--- src/rtl/load_store_unit.sv ---
// Memory-stage load/store unit: one req/gnt/rvalid bus transaction per op, with load alignment and extension.
// Build option: `MISALIGN_TRAP_EN traps misaligned H/W ops instead of issuing them to the bus.
`timescale 1ns/1ps
module load_store_unit #(
  parameter int XLEN           = 32,
  parameter int TIMEOUT_CYCLES = 255
) (
  input  logic            clk,
  input  logic            rst,
  input  logic            op_valid,
  input  logic            op_is_store,
  input  logic [2:0]      op_funct3,
  input  logic [XLEN-1:0] op_addr,
  input  logic [XLEN-1:0] op_wdata,
  output logic            lsu_busy,
  output logic            load_valid,
  output logic [XLEN-1:0] load_data,
  output logic            store_done,
  output logic            bus_err,
  output logic            misaligned_err,
  output logic            dbus_req,
  output logic            dbus_we,
  output logic [XLEN-1:0] dbus_addr,
  output logic [3:0]      dbus_be,
  output logic [XLEN-1:0] dbus_wdata,
  input  logic            dbus_gnt,
  input  logic            dbus_rvalid,
  input  logic [XLEN-1:0] dbus_rdata
);
  typedef enum logic [1:0] {IDLE, REQ, WAIT, DONE} state_t;

  // Counter only needs to reach TIMEOUT_CYCLES-1; it parks there rather than wrapping.
  localparam int CW = (TIMEOUT_CYCLES > 1) ? $clog2(TIMEOUT_CYCLES) : 1;
  localparam logic [CW-1:0] TO_LAST = CW'((TIMEOUT_CYCLES > 0) ? TIMEOUT_CYCLES - 1 : 0);

  state_t          state;
  logic [CW-1:0]   cnt;
  logic            l_store, l_b, l_h, l_sext;
  logic [1:0]      l_lane;
  logic            is_b, is_h, mis, timeout, done_ok, done_to;
  logic [3:0]      be_n;
  logic [XLEN-1:0] wdata_n, ext;
  logic [7:0]      byte_v;
  logic [15:0]     half_v;

  // Unsigned variants only exist for loads; on a store they fall through to word.
  always_comb begin
    is_b    = (op_funct3 == 3'b000) | (!op_is_store & (op_funct3 == 3'b100));
    is_h    = (op_funct3 == 3'b001) | (!op_is_store & (op_funct3 == 3'b101));
    be_n    = 4'b1111;
    wdata_n = op_wdata;
    if (is_b) begin
      be_n    = 4'b0001 << op_addr[1:0];
      wdata_n = {4{op_wdata[7:0]}};
    end else if (is_h) begin
      be_n    = op_addr[1] ? 4'b1100 : 4'b0011;
      wdata_n = {2{op_wdata[15:0]}};
    end
`ifdef MISALIGN_TRAP_EN
    mis = (is_h & op_addr[0]) | (!is_b & !is_h & (op_addr[1:0] != 2'b00));
`else
    mis = 1'b0;
`endif
  end

  always_comb begin
    byte_v = dbus_rdata[{l_lane, 3'b000} +: 8];
    half_v = dbus_rdata[{l_lane[1], 4'b0000} +: 16];
    if (l_b)      ext = {{(XLEN-8){l_sext & byte_v[7]}}, byte_v};
    else if (l_h) ext = {{(XLEN-16){l_sext & half_v[15]}}, half_v};
    else          ext = dbus_rdata;
  end

  // A response (or grant) in the timeout cycle takes priority over the error.
  assign timeout  = (TIMEOUT_CYCLES != 0) && (cnt == TO_LAST);
  assign done_ok  = (state == WAIT) & dbus_rvalid;
  assign done_to  = timeout & !done_ok & !((state == REQ) & dbus_gnt);
  assign dbus_req = (state == REQ);
  assign lsu_busy = (state == REQ) | (state == WAIT) | ((state == IDLE) & op_valid);

  always_ff @(posedge clk or posedge rst) begin
    if (rst) begin
      state          <= IDLE;
      cnt            <= '0;
      l_store        <= 1'b0;
      l_b            <= 1'b0;
      l_h            <= 1'b0;
      l_sext         <= 1'b0;
      l_lane         <= 2'b00;
      load_valid     <= 1'b0;
      load_data      <= '0;
      store_done     <= 1'b0;
      bus_err        <= 1'b0;
      misaligned_err <= 1'b0;
      dbus_we        <= 1'b0;
      dbus_addr      <= '0;
      dbus_be        <= 4'b0000;
      dbus_wdata     <= '0;
    end else begin
      load_valid     <= 1'b0;
      store_done     <= 1'b0;
      bus_err        <= 1'b0;
      misaligned_err <= 1'b0;
      case (state)
        IDLE: if (op_valid) begin
          cnt     <= '0;
          l_store <= op_is_store;
          l_b     <= is_b;
          l_h     <= is_h;
          l_sext  <= !op_funct3[2];
          l_lane  <= op_addr[1:0];
          if (mis) begin
            state          <= DONE;
            misaligned_err <= 1'b1;
            if (op_is_store) store_done <= 1'b1;
            else begin
              load_valid <= 1'b1;
              load_data  <= '0;
            end
          end else begin
            state      <= REQ;
            dbus_we    <= op_is_store;
            dbus_addr  <= {op_addr[XLEN-1:2], 2'b00};
            dbus_be    <= be_n;
            dbus_wdata <= wdata_n;
          end
        end
        REQ, WAIT: begin
          if (cnt != TO_LAST) cnt <= cnt + 1'b1;
          if (done_ok | done_to) begin
            state   <= DONE;
            bus_err <= done_to;
            if (l_store) store_done <= 1'b1;
            else begin
              load_valid <= 1'b1;
              load_data  <= done_ok ? ext : '0;
            end
          end else if ((state == REQ) && dbus_gnt) begin
            state <= WAIT;
          end
        end
        default: state <= IDLE;
      endcase
    end
  end
endmodule

--- config.mk ---
export PLATFORM = ihp-sg13g2
export DESIGN_NAME = load_store_unit
export DESIGN_NICKNAME = d
export VERILOG_FILES = /design/src/rtl/load_store_unit.sv
export SDC_FILE = /design/constraint.sdc
export NUM_CORES = 1
export LEC_CHECK = 0
export BUFFER_PORTS_ARGS = -buffer_cell sg13g2_buf_2
export CORE_ASPECT_RATIO = 1.25
export CORE_MARGIN = 20
export CORE_UTILIZATION = 52
export CTS_BUF_LIST = sg13g2_buf_4 sg13g2_buf_8
export DETAILED_ROUTE_END_ITERATION = 8
export HOLD_SLACK_MARGIN = 0.08
export PLACE_DENSITY = 0.88
export SYNTH_ARGS = -nofsm -noshare
export SYNTH_HDL_FRONTEND = slang
export SYNTH_SLANG_ARGS = --single-unit
--- constraint.sdc ---
create_clock -name clk -period 3.25 [get_ports clk]
set_input_delay 0.325 -clock clk [delete_from_list [all_inputs] [get_ports clk]]
set_output_delay 0.325 -clock clk [all_outputs]
set_load 0.02 [all_outputs]
--- ihp-sg13g2_excerpts/config.mk ---
# Some lines of ihp-sg13g2/config.mk
# A value set with ?= is a default, which the design's own settings replace.
export DONT_USE_CELLS += \
sg13g2_lgcp_1 \
sg13g2_sighold \
sg13g2_slgcp_1 \
sg13g2_dfrbp_2
export IO_PLACER_V ?= Metal2
export IO_PLACER_H ?= Metal3
export CORE_MARGIN ?= 17.5
export PLACE_DENSITY ?= 0.65
export MIN_ROUTING_LAYER    ?= Metal2
export MAX_ROUTING_LAYER    ?= Metal5
--- ihp-sg13g2_excerpts/tech.lef ---
# Some lines of ihp-sg13g2/lef/sg13g2_tech.lef
LAYER Metal1
  TYPE ROUTING ;
  DIRECTION HORIZONTAL ;
  PITCH 0.42 ;
  WIDTH 0.16 ;
END Metal1
LAYER Metal2
  TYPE ROUTING ;
  DIRECTION VERTICAL ;
  PITCH 0.48 ;
  WIDTH 0.20 ;
END Metal2
LAYER Metal3
  TYPE ROUTING ;
  DIRECTION HORIZONTAL ;
  PITCH 0.42 ;
  WIDTH 0.20 ;
END Metal3
LAYER Metal4
  TYPE ROUTING ;
  DIRECTION VERTICAL ;
  PITCH 0.48 ;
  WIDTH 0.20 ;
END Metal4
LAYER Metal5
  TYPE ROUTING ;
  DIRECTION HORIZONTAL ;
  PITCH 0.42 ;
  WIDTH 0.20 ;
END Metal5
# Some lines of ihp-sg13g2/lef/sg13g2_stdcell.lef
SITE CoreSite
  CLASS CORE ;
  SIZE 0.48 BY 3.78 ;
END CoreSite
--- ihp-sg13g2_excerpts/setRC.tcl ---
# Some lines of ihp-sg13g2/setRC.tcl
# Resistance in kohm and capacitance in pF, per um of wire. Final timing uses extracted values instead.
set_layer_rc -layer Metal2 -resistance 2.53519E-03 -capacitance 1.69121E-04
set_layer_rc -layer Metal3 -resistance 1.54329E-03 -capacitance 1.82832E-04
set_layer_rc -layer Metal4 -resistance 6.31424E-04 -capacitance 1.66454E-04
set_layer_rc -layer Metal5 -resistance 6.84051E-04 -capacitance 8.57431E-05
set_wire_rc -signal -resistance 2.07259E-03 -capacitance 1.73072E-04
set_wire_rc -clock -resistance 2.48603E-03 -capacitance 1.44812E-04
--- ihp-sg13g2_excerpts/cells.lib ---
/* Parts of the Liberty data used for synthesis and timing (excerpt, values as in the source).
   Cells: for some kinds of gate, the type with the most total area after synthesis of run 1. It
   also covers part of the worst setup path after synthesis of run 1. Delay tables are given for
   some arcs of that path, cut to the rows and columns near its slews and loads. Of an arc's
   conditions, only those that set its delay on the path are kept. The other tables are samples, cut
   to their first index points. Everything else is left out. */
/* ihp-sg13g2/lib/sg13g2_stdcell_typ_1p20V_25C.lib */
library (sg13g2_stdcell_typ_1p20V_25C) {
  delay_model : table_lookup;
  capacitive_load_unit (1,pf);
  leakage_power_unit : "1pW";
  time_unit : "1ns";
  voltage_unit : "1V";
  input_threshold_pct_fall : 50;
  input_threshold_pct_rise : 50;
  nom_temperature : 25;
  nom_voltage : 1.2;
  output_threshold_pct_fall : 50;
  output_threshold_pct_rise : 50;
  slew_lower_threshold_pct_fall : 20;
  slew_lower_threshold_pct_rise : 20;
  slew_upper_threshold_pct_fall : 80;
  slew_upper_threshold_pct_rise : 80;
  operating_conditions (sg13g2_stdcell_typ_1p20V_25C) {
    process : 1;
    temperature : 25;
    voltage : 1.2;
  }
  lu_table_template (TIMING_DELAY_7x7ds1) {
    variable_1 : input_net_transition;
    variable_2 : total_output_net_capacitance;
  }
  power_lut_template (passive_POWER_7x1ds1) {
    variable_1 : input_transition_time;
  }
  cell (sg13g2_a21o_1) {
    area : 12.7008;
    pin (X) {
      direction : "output";
      function : "((A1*A2)+B1)";
      max_capacitance : 0.3;
      timing () {
        related_pin : "A2";
        timing_sense : positive_unate;
        timing_type : combinational;
        when : "!B1";
        cell_fall (TIMING_DELAY_7x7ds1) {
          index_1 ("0.0186, 0.0966");
          index_2 ("0.001, 0.0234");
          values ( \
            "0.100553, 0.165033", \
            "0.131804, 0.196942" \
          );
        }
      }
    }
    pin (A1) {
      direction : "input";
      capacitance : 0.00271758;
    }
    pin (A2) {
      direction : "input";
      capacitance : 0.00280734;
    }
    pin (B1) {
      direction : "input";
      capacitance : 0.00263163;
    }
  }
  cell (sg13g2_a21oi_1) {
    area : 9.072;
    cell_leakage_power : 114.477;
    pin (Y) {
      direction : "output";
      function : "!((A1*A2)+B1)";
      max_capacitance : 0.3;
    }
    pin (A1) {
      direction : "input";
      capacitance : 0.00301392;
    }
    pin (A2) {
      direction : "input";
      capacitance : 0.00304949;
    }
    pin (B1) {
      direction : "input";
      capacitance : 0.00287829;
    }
  }
  cell (sg13g2_buf_8) {
    area : 23.5872;
    pin (X) {
      direction : "output";
      function : "A";
      max_capacitance : 2.4;
      timing () {
        related_pin : "A";
        timing_sense : positive_unate;
        timing_type : combinational;
        cell_fall (TIMING_DELAY_7x7ds1) {
          index_1 ("0.0186, 0.0966, 0.174");
          index_2 ("0.001, 0.1872");
          values ( \
            "0.0630408, 0.128584", \
            "0.100198, 0.166951", \
            "0.124937, 0.193854" \
          );
        }
      }
    }
    pin (A) {
      direction : "input";
      capacitance : 0.00856578;
    }
  }
  cell (sg13g2_dfrbpq_1) {
    area : 48.9888;
    cell_leakage_power : 510.516;
    pin (Q) {
      direction : "output";
      function : "IQ";
      max_capacitance : 0.3;
      timing () {
        related_pin : "CLK";
        timing_sense : non_unate;
        timing_type : rising_edge;
        cell_rise (TIMING_DELAY_7x7ds1) {
          index_1 ("0.0186, 0.0966");
          index_2 ("0.001, 0.0234");
          values ( \
            "0.156312, 0.221556", \
            "0.193883, 0.259702" \
          );
        }
      }
    }
    pin (CLK) {
      direction : "input";
      capacitance : 0.00276968;
      internal_power () {
        rise_power (passive_POWER_7x1ds1) {
          index_1 ("0.0186, 0.0966, 0.174");
          values ( \
            "0.0110468, 0.0106605, 0.0106869" \
          );
        }
      }
    }
    pin (D) {
      direction : "input";
      capacitance : 0.00141962;
    }
    pin (RESET_B) {
      direction : "input";
      capacitance : 0.00508666;
    }
    ff (IQ,IQN) {
      clear : "RESET_B'";
      clocked_on : "CLK";
      next_state : "D";
    }
  }
  cell (sg13g2_mux2_1) {
    area : 18.144;
    cell_leakage_power : 246.339;
    pin (X) {
      direction : "output";
      function : "(!S*A0)+(S*A1)";
      max_capacitance : 0.3;
    }
    pin (A0) {
      direction : "input";
      capacitance : 0.00278055;
    }
    pin (A1) {
      direction : "input";
      capacitance : 0.00288461;
    }
    pin (S) {
      direction : "input";
      capacitance : 0.00505031;
    }
  }
  cell (sg13g2_nand2_1) {
    area : 7.2576;
    cell_leakage_power : 81.2456;
    pin (Y) {
      direction : "output";
      function : "!(A*B)";
      max_capacitance : 0.3;
    }
    pin (A) {
      direction : "input";
      capacitance : 0.00288593;
    }
    pin (B) {
      direction : "input";
      capacitance : 0.00297812;
    }
  }
  cell (sg13g2_nand3b_1) {
    area : 12.7008;
    pin (Y) {
      direction : "output";
      function : "!(!A_N*B*C)";
      max_capacitance : 0.3;
      timing () {
        related_pin : "C";
        timing_sense : negative_unate;
        timing_type : combinational;
        cell_fall (TIMING_DELAY_7x7ds1) {
          index_1 ("0.174, 0.3294");
          index_2 ("0.001, 0.0234");
          values ( \
            "0.10193, 0.253028", \
            "0.125252, 0.297875" \
          );
        }
      }
    }
    pin (A_N) {
      direction : "input";
      capacitance : 0.00222256;
    }
    pin (B) {
      direction : "input";
      capacitance : 0.00297309;
    }
    pin (C) {
      direction : "input";
      capacitance : 0.00298984;
    }
  }
  cell (sg13g2_o21ai_1) {
    area : 9.072;
    cell_leakage_power : 126.64;
    pin (Y) {
      direction : "output";
      function : "!((A1+A2)*B1)";
      max_capacitance : 0.3;
    }
    pin (A1) {
      direction : "input";
      capacitance : 0.00337155;
    }
    pin (A2) {
      direction : "input";
      capacitance : 0.0033406;
    }
    pin (B1) {
      direction : "input";
      capacitance : 0.00320963;
    }
  }
}
Yosys cells after proc, flatten, opt, wreduce, memory -nomap -nowiden --
Index checks and enable logic that the tools add are counted.
Storage, ports and cells: logic and storage cells 79, output and inout bits 107, bits in registers 117, input port bits 105
Cells by class: shifts and indexed selects 3, reductions and logical operators 13, multiplexer cells 23, bitwise gates (word level) 15, equality and inequality tests 10, add/sub/neg operators 1
Operator list (count):
- 2-to-1 mux 32 bit | 5
- indexed part select 32 x 6 -> 16 bit | 1
- indexed part select 32 x 6 -> 8 bit | 1
- 2-to-1 mux 8 bit | 2
- one-hot mux 8 bit (2 select lines) | 1
- 2-to-1 mux 4 bit | 3
- bitwise AND 1 bit | 9
- adder 8 x 1 -> 8 bit (second input constant) | 1
- == test 8 bit (second input constant) | 1
- 2-to-1 mux 1 bit | 8
- inequality test 8 bit (second input constant) | 1
- == test 3 bit (second input constant) | 2
- 2-to-1 mux 2 bit | 3
- AND reduction 3 bit | 2
- bitwise OR 1 bit | 5
- zero test 1 bit | 4
- inequality test 2 bit (second input constant) | 2
- one-hot mux 2 bit (2 select lines) | 1
- AND reduction 2 bit | 2
- left shift 1 x 2 -> 4 bit (first input constant) | 1
- == test 3 x 1 -> 1 bit (second input constant) | 1
- zero test 3 bit | 1
- inequality test 3 bit (second input constant) | 1
- == test 2 x 1 -> 1 bit (second input constant) | 1
- 6 further kinds | 6

Logic depth before layout (Yosys ltp) --
Gate-level depths: netlist of run 1.
depth in word-level cells 8, depth in mapped cells 8, mapped depth without buffers 6

Least setup slack after synthesis of run 1 --
No wires, ideal clock.
path type flip-flop to flip-flop, start point register state[0], end point register load_data[7], period minus slack after synthesis 1181 ps, required time 3131 ps, path slack 2069 ps, buffers on the path 3, data arrival time 1062 ps, cell stages (with the launch flop) 8, setup time 119 ps, path through dfrbpq_1 buf_8 nor2b_1 nand3b_1 a21o_1 buf_8 buf_8 a21o_1
Between the ends: elaborated cells on any way between the ends 12, those cells by class 2 x eq/ne; 1 x mux; 5 x bitwise; 4 x reduce/logical
RTL lines:
- from (decl) | line 36 | state_t state;
- from (signal assigned) | line 83 | state <= IDLE;
- from (signal assigned) | line 113 | state <= DONE;
- from (signal assigned) | line 121 | state <= REQ;
- == test 2 x 1 -> 1 bit *
- net dbus_req | line 21 | output logic dbus_req,
- bitwise AND 1 bit | line 77 | assign done_to = timeout & !done_ok & !((state == REQ) & dbus_gnt);
- zero test 1 bit | line 77
- bitwise AND 1 bit | line 77
- bitwise OR 1 bit | line 130 | if (done_ok | done_to) begin
- AND reduction 3 bit (no line) *
- to (signal assigned) | line 136 | load_data <= done_ok ? ext : '0;
- to (decl) | line 17 | output logic [XLEN-1:0] load_data,
The timed path passes the listed nets; every way through them passes the cells marked *. A chain may end at the register's enable or synchronous reset.

Worst setup path in the final report of run 1 --
start point register cnt[4], end point register load_data[19]
Between the ends: cells in the longest elaborated chain, start to end 5
Ends and longest elaborated chain:
- from (decl) | line 37 | logic [CW-1:0] cnt;
- from (signal assigned) | line 129 | if (cnt != TO_LAST) cnt <= cnt + 1'b1;
- == test 8 bit | line 75 | assign timeout = (TIMEOUT_CYCLES != 0) && (cnt == TO_LAST);
- bitwise AND 1 bit (2 in series) | line 77
- bitwise OR 1 bit | line 130
- AND reduction 3 bit (no line)
No other way between the ends.

The excerpt's cells in the synthesized netlist of run 1 --
Cells by type:
- dfrbpq_1 | count 117, total area 5731.7 um^2
- mux2_1 | count 59, total area 1070.5 um^2
- o21ai_1 | count 72, total area 653.2 um^2
- nand2_1 | count 60, total area 435.5 um^2
- a21oi_1 | count 40, total area 362.9 um^2
- a21o_1 | count 19, total area 241.3 um^2
- buf_8 | count 7, total area 165.1 um^2
- nand3b_1 | count 2, total area 25.4 um^2
- other types (18) | count 153, total area 1536.8 um^2
- all cells | count 529, total area 10222.3 um^2

Slew, load and delay along the worst setup path after synthesis of run 1 --
No wires, ideal clock.
Start of the path: path type flip-flop to flip-flop, launch clock arrival 0.0000 ns
Arc by arc:
- dfrbpq_1 | arc CLK->Q, edges rise->rise, input transition 0.0000 ns, fanout 1, load capacitance 0.0087 pF, arc delay 0.1698 ns, output arrival 0.1698 ns
- buf_8 | arc A->X, edges rise->rise, input transition 0.0467 ns, fanout 10, load capacitance 0.0313 pF, arc delay 0.0814 ns, output arrival 0.2512 ns
- nor2b_1 | arc B_N->Y, edges rise->rise, input transition 0.0302 ns, fanout 4, load capacitance 0.0296 pF, arc delay 0.2437 ns, output arrival 0.4949 ns
- nand3b_1 | arc C->Y, edges rise->fall, input transition 0.2573 ns, fanout 2, load capacitance 0.0058 pF, arc delay 0.1490 ns, output arrival 0.6439 ns
- a21o_1 | arc A1->X, edges fall->fall, input transition 0.0939 ns, fanout 1, load capacitance 0.0084 pF, arc delay 0.1422 ns, output arrival 0.7861 ns
- buf_8 | arc A->X, edges fall->fall, input transition 0.0444 ns, fanout 8, load capacitance 0.0470 pF, arc delay 0.0916 ns, output arrival 0.8778 ns
- buf_8 | arc A->X, edges fall->fall, input transition 0.0338 ns, fanout 10, load capacitance 0.0276 pF, arc delay 0.0797 ns, output arrival 0.9574 ns
- a21o_1 | arc A2->X, edges fall->fall, input transition 0.0264 ns, fanout 1, load capacitance 0.0014 pF, arc delay 0.1049 ns, output arrival 1.0623 ns
End of the path: data arrival time 1.0623 ns, required time 3.1311 ns, path slack 2.0687 ns

==> flow_results.org, run 1 <==
** Run status
- Result of the run :: complete, but fails checks
- Violations in the final reports :: fanout limit

** Timing
- Clock skew :: 0.007454 ns
- Number of max-fanout violations in the final report :: 1
- Hold timing on the final database bottoms out at a slack of 0.1865 ns.
- Final Hold Viols :: 0
- Sum of negative setup slack :: 0 ns
- Setup repair after global routing left no endpoint under its margin.
- The final number of max-transition violations came to 0.
- Setup violations remaining at the end of the flow were counted as 0.
- Highest clock rate :: 602.3 MHz
- Tightest Pin Transition :: 0.3758 ns
- The clock period could shrink to 1.660 ns.
- Measured against its own limit, the worst slew margin works out to 85.01%.
- Final worst-path cycle share :: 51.08%

** Synthesis
- Library cell with the largest summed area after synthesis :: sg13g2_dfrbpq_1
- For this run, the leading register cell type out of synthesis is sg13g2_dfrbpq_1.
- Synthesis produced 529 cells.
- Post-Syn Area :: 10220 sq um
- Mean Syn Cell Area :: 19.32 sq um
- Post-synthesis sequential area ratio :: 56.07%
- For this run, the number of Yosys warnings is 1.
- Summed over its instances, the top area cell type makes up 56.07% of the synthesized netlist area.
- Synthesized flop and latch total :: 117
- Count of cell types in the netlist :: 26
- Ranked by total cell area, the synthesized netlist is headed by sg13g2_dfrbpq_1 (56%), sg13g2_mux2_1 (10%), sg13g2_o21ai_1 (6.4%).

** Die
- For this configuration, the core starts out at a cell density of 54.17%.
- The die is 165.4 microns wide.
- Tap Count :: 0
- Chip height :: 196.8 microns
- 212 I/O pins were placed.
- In this run the standard cell core region covers 18870 sq um.
- The floorplan step defined a die boundary enclosing 32540 sq um.
- Number of rows created at floorplan :: 40

** Clock network
- Clk sink count :: 117
- In this run, CTS created clock tree buffers numbering 49.
- For the worst-skew pair, the clock arrives at the later sink with an insertion delay of 0.30 ns.
- Buffers added to address setup during post-CTS repair amount to 0.
- TritonCTS built the clock tree.
- The root buffer cell chosen for the clock tree is sg13g2_buf_8.
- The number of gates resized after CTS was 0.
- Clock-pin slew of the registers on the worst-case setup and hold paths :: 0.02 ns
- In this run the number of H-tree levels came out at 5.
- Buffers inserted to repair hold after CTS numbered 0.
- Maximum root-to-sink buffer count :: 3

** Cells and area
- Post-route insts no fill :: 820
- Of the cells placed in the final design, the portion with a size suffix greater than 1 is 31.71%.
- The repair_antennas step left the layout with diodes totalling 0.
- After the last flow step, the layout net total stands at 916.
- Synthesis-to-finish area growth :: 30.65%
- Final Instance Area :: 13360 sq um
- The filler cells instantiated in the layout total 836.
- Final design utilization :: 70.78%

** Critical path
- Category of the worst setup path launch point :: register
- Kind of end point of the critical path :: register
- STA puts the critical path data arrival time at 1.83 ns.
- Required time of the critical path :: 3.42 ns
- In this run the worst path has a maximum fanout of 8.
- Category of the most critical setup path :: register to register

** Drt
- Detailed routing placed a total of 10350 microns of wire on Metal3.
- After detailed routing, the number of remaining DRC violations is 0.
- Using the TritonRoute via totals, the vias-per-cell ratio works out to 6.157.
- Summed over all nets, wire length on Metal4 after detailed routing comes to 1167 microns.
- Summed over all layers, the routed wires come to 25570 microns.
- Drt first pass iters :: 5
- Wire length per cell after detailed routing :: 31.19 microns
- The routed layout has 5049 vias.
- Initial DRC Count :: 443
- Remaining number of nets flagged by the antenna check after routing :: 0
- In the final routing, the length of wire on Metal2 measures 14000 microns.

** Power and ir drop
- Worst voltage drop across the vdd grid :: 5449 uV
- The share of total power dissipated in combinational logic is 28.4%.
- Registers are responsible for 46.9% of the overall power.
- For this design the static power due to leakage is 455.7 nW.
- Switching pwr :: 1.786 mW
- Int Power :: 4.819 mW
- Fraction of power consumed by the clock network :: 24.7%
- PwrDens :: 494.6 nW/um^2
- Net switching share of the total power :: 27.04%

** Place
- Final weighted congestion in routability-driven placement :: 0.5915
- PortBufs :: 208
- Summing all placed instances gives a cell area of 12140 sq um.
- Post-placement cell count :: 760
- Total half-perimeter wirelength after legalization and detailed placement :: 20610 microns

** Global route
- The number of global-route vias before repair is 5003.
- Number of antenna violations at the first check in global routing :: 0
- Summed over all layers, the global routing overflow is 0.
- GRT Total Usage :: 10.37%
- The first global-routing pass estimated 37400 microns of wire.
- Pin count of the biggest net entering global routing :: 17

** Job
- Count of maximum capacitance violations :: 0

** Hold path
- Min-delay worst type :: input port to register
power groups by stage:
| stage | combinational (mW) | clock [mW] | sequential, mW |
|---|---|---|---|
| final | 1.88 | 1.63 | 3.10 |
| after global placement | 1.82 | 0 | 3.09 |
| after floorplan | 0.881 | 0 | 3.37 |
| after CTS | 1.89 | 1.64 | 3.11 |
| after global routing | 2.01 | 1.72 | 3.15 |
| after detailed placement | 1.88 | 0 | 3.12 |
Yosys cell counts, types with 4 or more instances:
cell             instances
sg13g2_dfrbpq_1        117
sg13g2_o21ai_1          72
sg13g2_nand2_1          60
sg13g2_mux2_1           59
sg13g2_a21oi_1          40
sg13g2_buf_1            26
sg13g2_inv_1            24
sg13g2_nor2b_1          21
sg13g2_nand2b_1         20
sg13g2_a21o_1           19
sg13g2_nand3_1          16
sg13g2_nor2_1           14
sg13g2_mux4_1            8
sg13g2_buf_8             7
sg13g2_and2_1            4
sg13g2_buf_2             4
sg13g2_xnor2_1           4
worst max-delay path, stage by stage (launching register included):
cell and delay, ns:
sg13g2_dfrbpq_1 0.20, sg13g2_nand3_1 0.14, sg13g2_nor4_2 0.25, sg13g2_o21ai_1 0.15, sg13g2_a21o_1 0.27, sg13g2_inv_8 0.04
sg13g2_buf_1 0.17, sg13g2_buf_1 0.21, sg13g2_o21ai_1 0.10
flip-flops by register name (all words and copies together) (netlist names):
register    cells
l_h             1
state           2
cnt             8
store_done      1
dbus_wdata     32
dbus_be         4
l_b             1
load_data      32
l_lane          2
load_valid      1
dbus_addr      30
bus_err         1
l_store         1
l_sext          1
per-layer routing:
metal | vias to the layer above | GRT usage, % | share of wire, %
Metal1 | 2483 | - | -
Metal3 | 209 | 14.79 | 40
Metal4 | 2 | 0.2447 | 4.6
Metal2 | 2355 | 27.71 | 55
Metal5 | - | 0 | 0.19
cells in the final DEF (no fill, tap or decap), types with 14 or more instances in the layout:
cell type / count
sg13g2_nand3_1: 16
sg13g2_nand2b_1: 20
sg13g2_nor2b_1: 21
sg13g2_nor2_1: 14
sg13g2_mux2_1: 59
sg13g2_buf_8: 49
sg13g2_nand2_1: 60
sg13g2_buf_2: 208
sg13g2_buf_1: 60
sg13g2_a21o_1: 19
sg13g2_dfrbpq_1: 117
sg13g2_o21ai_1: 72
sg13g2_a21oi_1: 40
sg13g2_inv_1: 35
final timing paths:
kind | from | endpoint | slack [ns] | cells past startpoint
max | cnt[4]$_DFFE_PP0P_ | load_data[19]$_DFFE_PP0P_ | 1.59 | 8
min | op_funct3[2] | l_sext$_DFFE_PP0P_ | 0.19 | 2
max reg2reg | cnt[4]$_DFFE_PP0P_ | load_data[19]$_DFFE_PP0P_ | 1.59 | 8
min reg2reg | dbus_wdata[8]$_DFFE_PP0P_ | dbus_wdata[8]$_DFFE_PP0P_ | 0.28 | 2
max in group asynchronous | rst | dbus_wdata[11]$_DFFE_PP0P_ | 2.09 | 5
min in group asynchronous | rst | dbus_addr[17]$_DFFE_PP0P_ | 0.39 | 2
per-stage QoR:
| stage | setup WS, ns | total power, mW |
|---|---|---|
| 2_1_floorplan | 0.7117 | 4.253 |
| 3_3_place_gp | 1.694 | 4.905 |
| 3_5_place_dp | 1.599 | 4.993 |
| 4_1_cts | 1.581 | 6.632 |
| 5_1_grt | 1.456 | 6.887 |
| 6_report | 1.590 | 6.606 |
logic make-up after synthesis:
group	Yosys count	share of synthesized area, %
flops	117	56.07
buf+inv	64	5.556
compound gates	132	12.44
mux	67	13.45
other cells	1	0.07100
simple gates	143	11.70
xor+xnor	5	0.7100
final cells by class:
cell class                 count  area, sq um  share of cell area (%)
sequential                   117         5732                   42.92
multi-input combinational    347         3915                   29.32
timing repair buffer         268         2322                   17.39
clock buffer                  49         1156                   8.654
inverter                      25        148.8                   1.114
clock inverter                11        59.88                  0.4483
tie                            3        21.77                  0.1630
Note: power is estimated with default switching activity, not from simulation.
==> inputs of run 2 (changes only) <==
- clock period: 3.25 -> 1.7 ns (I/O delays scaled with it)
==> run 2 against run 1 <==
Against the previous run:
- count of clock-buffer cells in the layout is the same
- non-clock buffer count up 48
- the flow still finishes with violations (fanout limit)
- power is 93% higher
- die area did not move
- sequential share of layout area decreased by 2.2 points
- register-to-register slack got worse by 1.4 ns
- largest cell class unchanged
- largest power group unchanged
- global-route usage rose by 0.36 points
- final cell count grew 5.9%
- utilization up 3.8 points
- wire length grew 4.8%
==> flow_results.org, run 2 (synthesis gave the netlist of run 1 again) <==
** Run status
- Result of the run :: complete, but fails checks
- The checks that failed: fanout limit.

** Critical path
- The setup path with the least slack is of type register to register.
- Worst-path cell chain :: buf_1 -> nor2b_1 -> nand3_1 -> a21oi_1 -> buf_1 -> a21oi_1 -> o21ai_1
- FF-to-FF setup slack :: 0.23 ns
- Counting buffers and inverters, the worst setup path is 7 cells deep.
- Endpoint arrival time on the critical path :: 1.63 ns
- In this run the critical register-to-register path is captured at load_data[18]$_DFFE_PP0P_.
- Reg-to-reg critical path startpoint :: state[1]$_DFFE_PP0P_
- On the worst path, the slowest cell contributes a delay of 0.29 ns.
- The number of cells on the worst reg-to-reg path is 7.
- Of all nets on the critical path, the largest fanout is 8.
- Data on the critical path is required at its endpoint by 1.86 ns.
- Gate family responsible for the most delay along the worst path :: compound AO/OA/AOI/OAI gates
- STA classifies the critical path startpoint as a register.
- Slowest CP cell :: sg13g2_a21oi_1
- The number of buffers and inverters on the critical path is 2.
- Kind of end point of the critical path :: register

** Die
- Tap Count :: 0
- The die is 196.8 microns tall.
- Number of rows created at floorplan :: 40
- Area of the die :: 32540 sq um
- For this configuration, the core starts out at a cell density of 54.17%.
- In this run the count of I/O pins placed on the die edge is 212.
- The die is 165.4 microns wide.
- After floorplanning, the core was sized to cover 18870 sq um.

** Cells and area
- The post-route netlist has 30.53% of its cells at a drive strength greater than 1.
- Final Instance Area :: 14070 sq um
- Inserted Diodes :: 0
- In the layout the commonest cells are sg13g2_buf_2 (211), sg13g2_dfrbpq_1 (117), sg13g2_o21ai_1 (72).
- Net count reported at finish :: 964
- Fill cell count :: 751
- Most frequent standard cell in the layout excluding fill and tap cells :: sg13g2_buf_2
- The largest registers in the layout are dbus_wdata: 32 flops, load_data: 32 flops, dbus_addr: 30 flops.
- Synthesis-to-finish area growth :: 37.66%

** Timing
- After layout, the worst path uses 86.35% of the clock period.
- Tightest Pin Transition :: 0.3571 ns
- Final critical-path required period :: 1.468 ns
- The count of endpoints failing hold in the final timing report is 0.
- Unrepaired setup endpoints after global routing :: no
- Setup violations, final :: 0
- The final number of max-transition violations came to 0.
- Measured against its own limit, the worst slew margin works out to 85.76%.
- Timing would allow up to 681.2 MHz.
- Clock skew :: 0.006990 ns
- Sum of negative setup slack :: 0 ns
- Number of max-fanout violations in the final report :: 1

** Job
- Count of maximum capacitance violations :: 0

** Clock network
- Maximum root-to-sink buffer count :: 3
- Post-cts sizing count :: 0
- Counting every sink on the clock net gives 117.
- In this run the number of H-tree levels came out at 5.
- Clock tree from TritonCTS :: done
- Clock insertion delay at the later pin of the skew report :: 0.30 ns
- Clock root buffer :: sg13g2_buf_8
- After clock tree synthesis, the clock-pin slew on the worst setup and hold paths is 0.02 ns.
- In this run, CTS created clock tree buffers numbering 49.

** Hold path
- The worst hold path passes through 2 cells.
- Worst min-delay path startpoint :: op_wdata[2]
- For hold timing, the worst endpoint is dbus_wdata[2]$_DFFE_PP0P_.
- Min-delay worst type :: input port to register

** Drt
- Total vias in the final route :: 5161
- In the routed design, unresolved DRC markers number 0.
- Initial DRC Count :: 331
- Before antenna repair, the detailed router went through 4 iterations.
- Summed over all layers, the routed wires come to 26790 microns.
- The count of nets left with antenna violations once routing finished came out at 0.
- Wire length per cell after detailed routing :: 30.87 microns
- Via/cell ratio :: 5.946

** Power and ir drop
- Worst voltage drop across the vdd grid :: 11250 uV
- In this run the power density over the cells is 905.0 nW/um^2.
- Overall power :: 12.74 mW
- For this design the static power due to leakage is 434.4 nW.

** Place
- Input and output buffers added on the ports amount to 208.
- At the end of routability-driven placement, the weighted congestion stood at 0.5934.
- Total half-perimeter wirelength after legalization and detailed placement :: 20430 microns
- In this run the cell area measured after placement is 12220 sq um.

** Global route
- Entering global routing, the biggest net connects 17 pins.
- Wire length of the first global-routing pass :: 38840 microns
- For this run the aggregate overflow at the end of global routing stands at 0.
- For this run, global-route usage on Metal3 was measured as 15.76%.
- Global routing usage on Metal2 :: 27.89%
- For this run, the total global-route usage over all layers was measured as 10.74%.
- Number of global-route vias before repair :: 5152
- Number of antenna violations at the first check in global routing :: 0
- The layer flagged by global routing as most heavily used is Metal2.
- Global routing consumed, on the Metal4 layer, 0.4895% of the routing resources.
run 2: cell types whose count changed in the layout (fill, tap and decap cells not counted):
cell and delta:
sg13g2_buf_4 +1, sg13g2_buf_1 +5, sg13g2_buf_2 +3, sg13g2_inv_2 +1, sg13g2_inv_1 -1, sg13g2_dlygate4sd3_1 +39
run 2: layout make-up:
| type | count | area (sq um) | area share [%] |
|---|---|---|---|
| repair buffers | 316 | 3037 | 21.58 |
| tie cells | 3 | 21.77 | 0.1547 |
| flip-flops and latches | 117 | 5732 | 40.73 |
| clock inverters | 11 | 59.88 | 0.4255 |
| inverters | 25 | 150.6 | 1.070 |
| clock buffers | 49 | 1156 | 8.213 |
| multi-input cells | 347 | 3915 | 27.82 |
run 2: repair_timing:
item                       in CTS  in global routing
hold endpoints to repair       34                  5
hold buffers                   34                  5
setup buffers                   0                  0
setup endpoints to repair       0                  0
run 2: routing by layer:
metal | routed length (microns) | part of all wire, %
Metal5 | 0 | 0
Metal4 | 1117 | 4.2
Metal3 | 10830 | 40
Metal2 | 14840 | 55
run 2: report_power, final:
part	total [mW]	internal (mW)	switching (mW)
clock network	3.10	2.12	0.982
logic	3.67	1.72	1.95
registers	5.97	5.44	0.523
total	12.7	9.28	3.45
run 2: worst max path at each step:
stage | startpoint | endpoint | slack (ns)
2_1_floorplan | rst | bus_err$_DFF_PP0_ | 0.30
3_3_place_gp | cnt[4]$_DFFE_PP0P_ | load_data[5]$_DFFE_PP0P_ | 0.35
3_5_place_dp | state[1]$_DFFE_PP0P_ | load_data[20]$_DFFE_PP0P_ | 0.27
4_1_cts | state[1]$_DFFE_PP0P_ | load_data[22]$_DFFE_PP0P_ | 0.25
5_1_grt | state[1]$_DFFE_PP0P_ | load_data[18]$_DFFE_PP0P_ | 0.11
6_report | state[1]$_DFFE_PP0P_ | load_data[18]$_DFFE_PP0P_ | 0.23
run 2: per-stage QoR:
stage / hold WS, ns / setup slack (ns) / std cells / util, %
floorplan: 0.2513 / 0.2964 / 531 / -
global placement: 0.2731 / 0.3523 / 769 / 64.76
detailed placement: 0.2793 / 0.2662 / 769 / 64.76
CTS: 0.08468 / 0.2517 / 863 / 74.14
global route: 0.08221 / 0.1142 / 868 / 74.58
finish: 0.1030 / 0.2321 / 868 / 74.58
==> inputs of run 3 (changes only) <==
- ABC_AREA: default -> 1
- CORE_UTILIZATION: 52 -> 53
- SLEW_MARGIN: default -> 15
==> run 3 against run 2 <==
Against the previous run:
- area after synthesis grew 7.6%
- die area up 4.3%
- first-iteration DRC count is 42% higher
- largest power group unchanged
- the run still ends with fanout limit unresolved
==> flow_results.org, run 3 <==
** Run status
- The run finished, with violations left.
- Violations in the final reports :: fanout limit

** Cells and area
- The multi-input combinational cells in the finished layout cover a total of 4453 sq um.
- The net count of the finished layout is 1150.
- Compared with the post-synthesis result, the final layout area differs by 37.18%.
- Largest registers ranked by flip-flop count :: dbus_wdata: 32 flops, load_data: 32 flops, dbus_addr: 30 flops
- Leaving out fill and tap cells, the most frequent cell in the layout is sg13g2_buf_2.
- Sequential cell area :: 5732 sq um
- Share of cells above drive strength 1 :: 33.21%
- Post-route insts no fill :: 1054
- Commonest non-fill, non-tap cells in the layout :: sg13g2_buf_2 (210), sg13g2_nand2_1 (158), sg13g2_dfrbpq_1 (117)
- Inserted Diodes :: 0
- Fill cell count :: 799

** Power and ir drop
- Leakage power summed over all cells :: 445.2 nW
- Fraction of power consumed by the clock network :: 24.1%
- Worst voltage drop across the vdd grid :: 13660 uV
- Registers are responsible for 45.2% of the overall power.
- Combinational cells account for 30.6% of the total power.
- In this run switching power makes up 29.46% of total power.
- Int Power :: 9.006 mW
- In this run the power density over the cells is 846.0 nW/um^2.
- Switching pwr :: 3.761 mW

** Die
- Total core area :: 19940 sq um
- From left edge to right edge, the die measures 168.9 microns.
- During tapcell insertion the tool placed 0 well taps.
- I/O Pins :: 212
- Starting utilization of the core area :: 55.18%
- In this run the core area contains 41 standard-cell rows.
- The die covers 33950 sq um.
- Chip height :: 201.1 microns

** Clock network
- CTS placed an instance of sg13g2_buf_8 at the clock tree root.
- Clock-pin slew of the registers on the worst-case setup and hold paths :: 0.02 ns
- Clock latency on the worst-skew pair, taken at its later pin, is 0.30 ns.
- TritonCTS built the clock tree.
- The number of clock buffers added by TritonCTS is 49.
- Number of H-tree branching levels :: 5
- Counting along the longest clock path gives a buffer depth of 3.
- For this design, the sink count on the clock tree is 117.

** Synthesis
- Summed over its instances, the top area cell type makes up 52.11% of the synthesized netlist area.
- Synthesized flop and latch total :: 117
- Leading cell types by total area after synthesis :: sg13g2_dfrbpq_1 (52%), sg13g2_nand2_1 (10%), sg13g2_nand2_2 (7.1%)
- Synthesis instantiated 27 different standard cells from the library.
- Each instance of the synthesized netlist takes up on average 15.83 sq um.
- Among all cell types in the netlist, the one instantiated most often is sg13g2_nand2_1.
- Post-synthesis sequential area ratio :: 52.11%
- Yosys warnings :: 1
- In the synthesized netlist the dominant register cell turns out to be sg13g2_dfrbpq_1.
- Post-Synthesis Cells :: 695
- Library cell with the largest summed area after synthesis :: sg13g2_dfrbpq_1
- Post-Syn Area :: 11000 sq um
- In the synthesized netlist, the cells that appear most often are sg13g2_nand2_1 (159), sg13g2_dfrbpq_1 (117), sg13g2_nand2_2 (72), sg13g2_inv_1 (59), sg13g2_a21oi_1 (54).

** Drt
- Number of remaining DRC errors :: 0
- In this run the remaining antenna-violating nets after routing total 0.
- The first detailed-routing pass took 4 iterations.
- Initial DRC Count :: 471
- Detailed-route wire length :: 29070 microns
- Dividing the detail-routed wire length by the instance count gives 27.58 microns.
- Using the TritonRoute via totals, the vias-per-cell ratio works out to 5.849.
- Across all layers, the routed design uses 6165 vias.

** Timing
- The worst pin sits at a relative slew slack of 84.31%.
- At the pin with the least slew margin, the transition time is 0.3934 ns.
- Setup slack closes at 0.1570 ns.
- Unrepaired setup endpoints after global routing :: no
- Final Hold Viols :: 0
- For this run, the top clock speed supported by timing is 648.1 MHz.
- Number of max-fanout violations in the final report :: 1
- The final number of max-transition violations came to 0.
- Dividing the final minimum period by the clock period gives 90.76%.
- Setup violations remaining at the end of the flow were counted as 0.
- The routed design could run at a clock period as short as 1.543 ns.
- For the final routed database, the setup TNS stands at 0 ns.
- Between clock sinks in the finished design, the worst skew comes to 0.005701 ns.

** Critical path
- In this run the worst setup path begins at state[0]$_DFFE_PP0P_.
- Required time of the critical path :: 1.87 ns
- Crit path max fanout :: 8
- The worst register-to-register path begins at state[0]$_DFFE_PP0P_.
- Category of the most critical setup path :: register to register
- STA classifies the critical path startpoint as a register.
- STA classifies the critical path endpoint as a register.
- Endpoint arrival time on the critical path :: 1.72 ns

** Place
- During placement, the flow inserted port buffers numbering 208.
- The wire-length estimate of the detail-placed layout is 21220 microns.
- Final weighted congestion in routability-driven placement :: 0.6253
- Worst slack after detailed placement :: 0.4050 ns
- Post-placement cell count :: 944

** Global route
- Wire length of the first global-routing pass :: 42570 microns
- In the global route stage, Metal3 resource usage came out at 16.76%.
- For this run, the total global-route usage over all layers was measured as 11.37%.
- Metal2 is the most crowded layer.
- Global routing consumed, on the Metal4 layer, 0.4107% of the routing resources.
- Global routing usage on Metal2 :: 30.06%
- Pin count of the biggest net entering global routing :: 17
- Number of global-route vias before repair :: 5959
- Overall overflow remaining after global route :: 0
- The number of antenna violations at the first check in global routing was 0.

** Hold path
- Min-delay worst type :: input port to register
- The startpoint identified for the worst hold timing path is op_wdata[15].

** Job
- Max-cap violations in this run came to 0.
-- run 3: cell count changes in the layout (fill, tap and decap cells not counted), moves of 12 or more --
cell and delta:
sg13g2_nor2_1 +21, sg13g2_mux2_1 -29, sg13g2_a22oi_1 +12, sg13g2_a21oi_1 +14, sg13g2_inv_1 +35, sg13g2_nand3_1 +25
sg13g2_nand2_2 +73, sg13g2_nor2b_1 -21, sg13g2_a21o_1 -19, sg13g2_o21ai_1 -36, sg13g2_nand2_1 +98
-- run 3: timing repair --
item	4_1_cts	5_1_grt
resized for setup	0	1
endpoints found under the setup margin	0	1
hold endpoints to repair	47	2
setup buffers	0	0
hold buffers	48	2
-- run 3: metrics by stage --
| step | hold slack, ns | total power [mW] | util (%) | area, sq um |
|---|---|---|---|---|
| finish | 0.09995 | 12.77 | 75.69 | 15090 |
| global route | 0.08513 | 13.37 | 75.69 | 15090 |
| detailed placement | 0.2776 | 9.518 | 65.48 | 13050 |
| global placement | 0.2768 | 9.422 | 65.48 | 13050 |
| CTS | 0.08007 | 12.72 | 75.51 | 15050 |
| floorplan | 0.2515 | 8.083 | - | 11020 |
-- run 3: final timing paths --
kind,slack [ns],cells after the start,endpoint
max in group asynchronous,0.98,4,dbus_wdata[7]$_DFFE_PP0P_
setup reg to reg,0.16,6,dbus_wdata[21]$_DFFE_PP0P_
setup / recovery,0.16,6,dbus_wdata[21]$_DFFE_PP0P_
hold reg to reg,0.29,2,load_data[10]$_DFFE_PP0P_
min in group asynchronous,0.17,2,dbus_addr[22]$_DFFE_PP0P_
hold / removal,0.1,3,dbus_wdata[15]$_DFFE_PP0P_
-- run 3: final cells by class --
type / count / area share (%)
clock buffers: 49 / 7.659
clock inverters: 11 / 0.3968
inverters: 66 / 2.573
multi-input cells: 472 / 29.51
flip-flops and latches: 117 / 37.98
tie cells: 3 / 0.1443
repair buffers: 336 / 21.74
-- run 3: logic make-up after synthesis --
family          count (synthesis)  synth area share [%]
compound gates                111                 9.793
xor+xnor                        5                0.6598
buf+inv                       105                 7.389
flops                         117                 52.11
mux                            30                 4.948
other cells                     1               0.06598
simple gates                  326                 25.04
-- run 3: layer usage --
metal   up-vias  part of all wire [%]  routed length [microns]
Metal5        -                  0.11                       33
Metal4        8                   6.5                     1903
Metal3      294                    42                    12240
Metal2     2806                    51                    14900
Metal1     3057                     -                        -
-- run 3: power by group through the flow --
stage	Sequential, mW	Clock (mW)	Combinational, mW
after global routing	5.86	3.27	4.24
after detailed placement	5.77	0	3.74
after floorplan	6.27	0	1.81
after CTS	5.76	3.10	3.85
final	5.78	3.08	3.91
after global placement	5.75	0	3.67
-- run 3: critical path, stage by stage, from the launching register on --
cell	delay (ns)
sg13g2_dfrbpq_1	0.23
sg13g2_nor2_1	0.14
sg13g2_nand2_2	0.16
sg13g2_nor2_1	0.16
sg13g2_buf_1	0.21
sg13g2_a221oi_1	0.12
sg13g2_dlygate4sd3_1	0.41
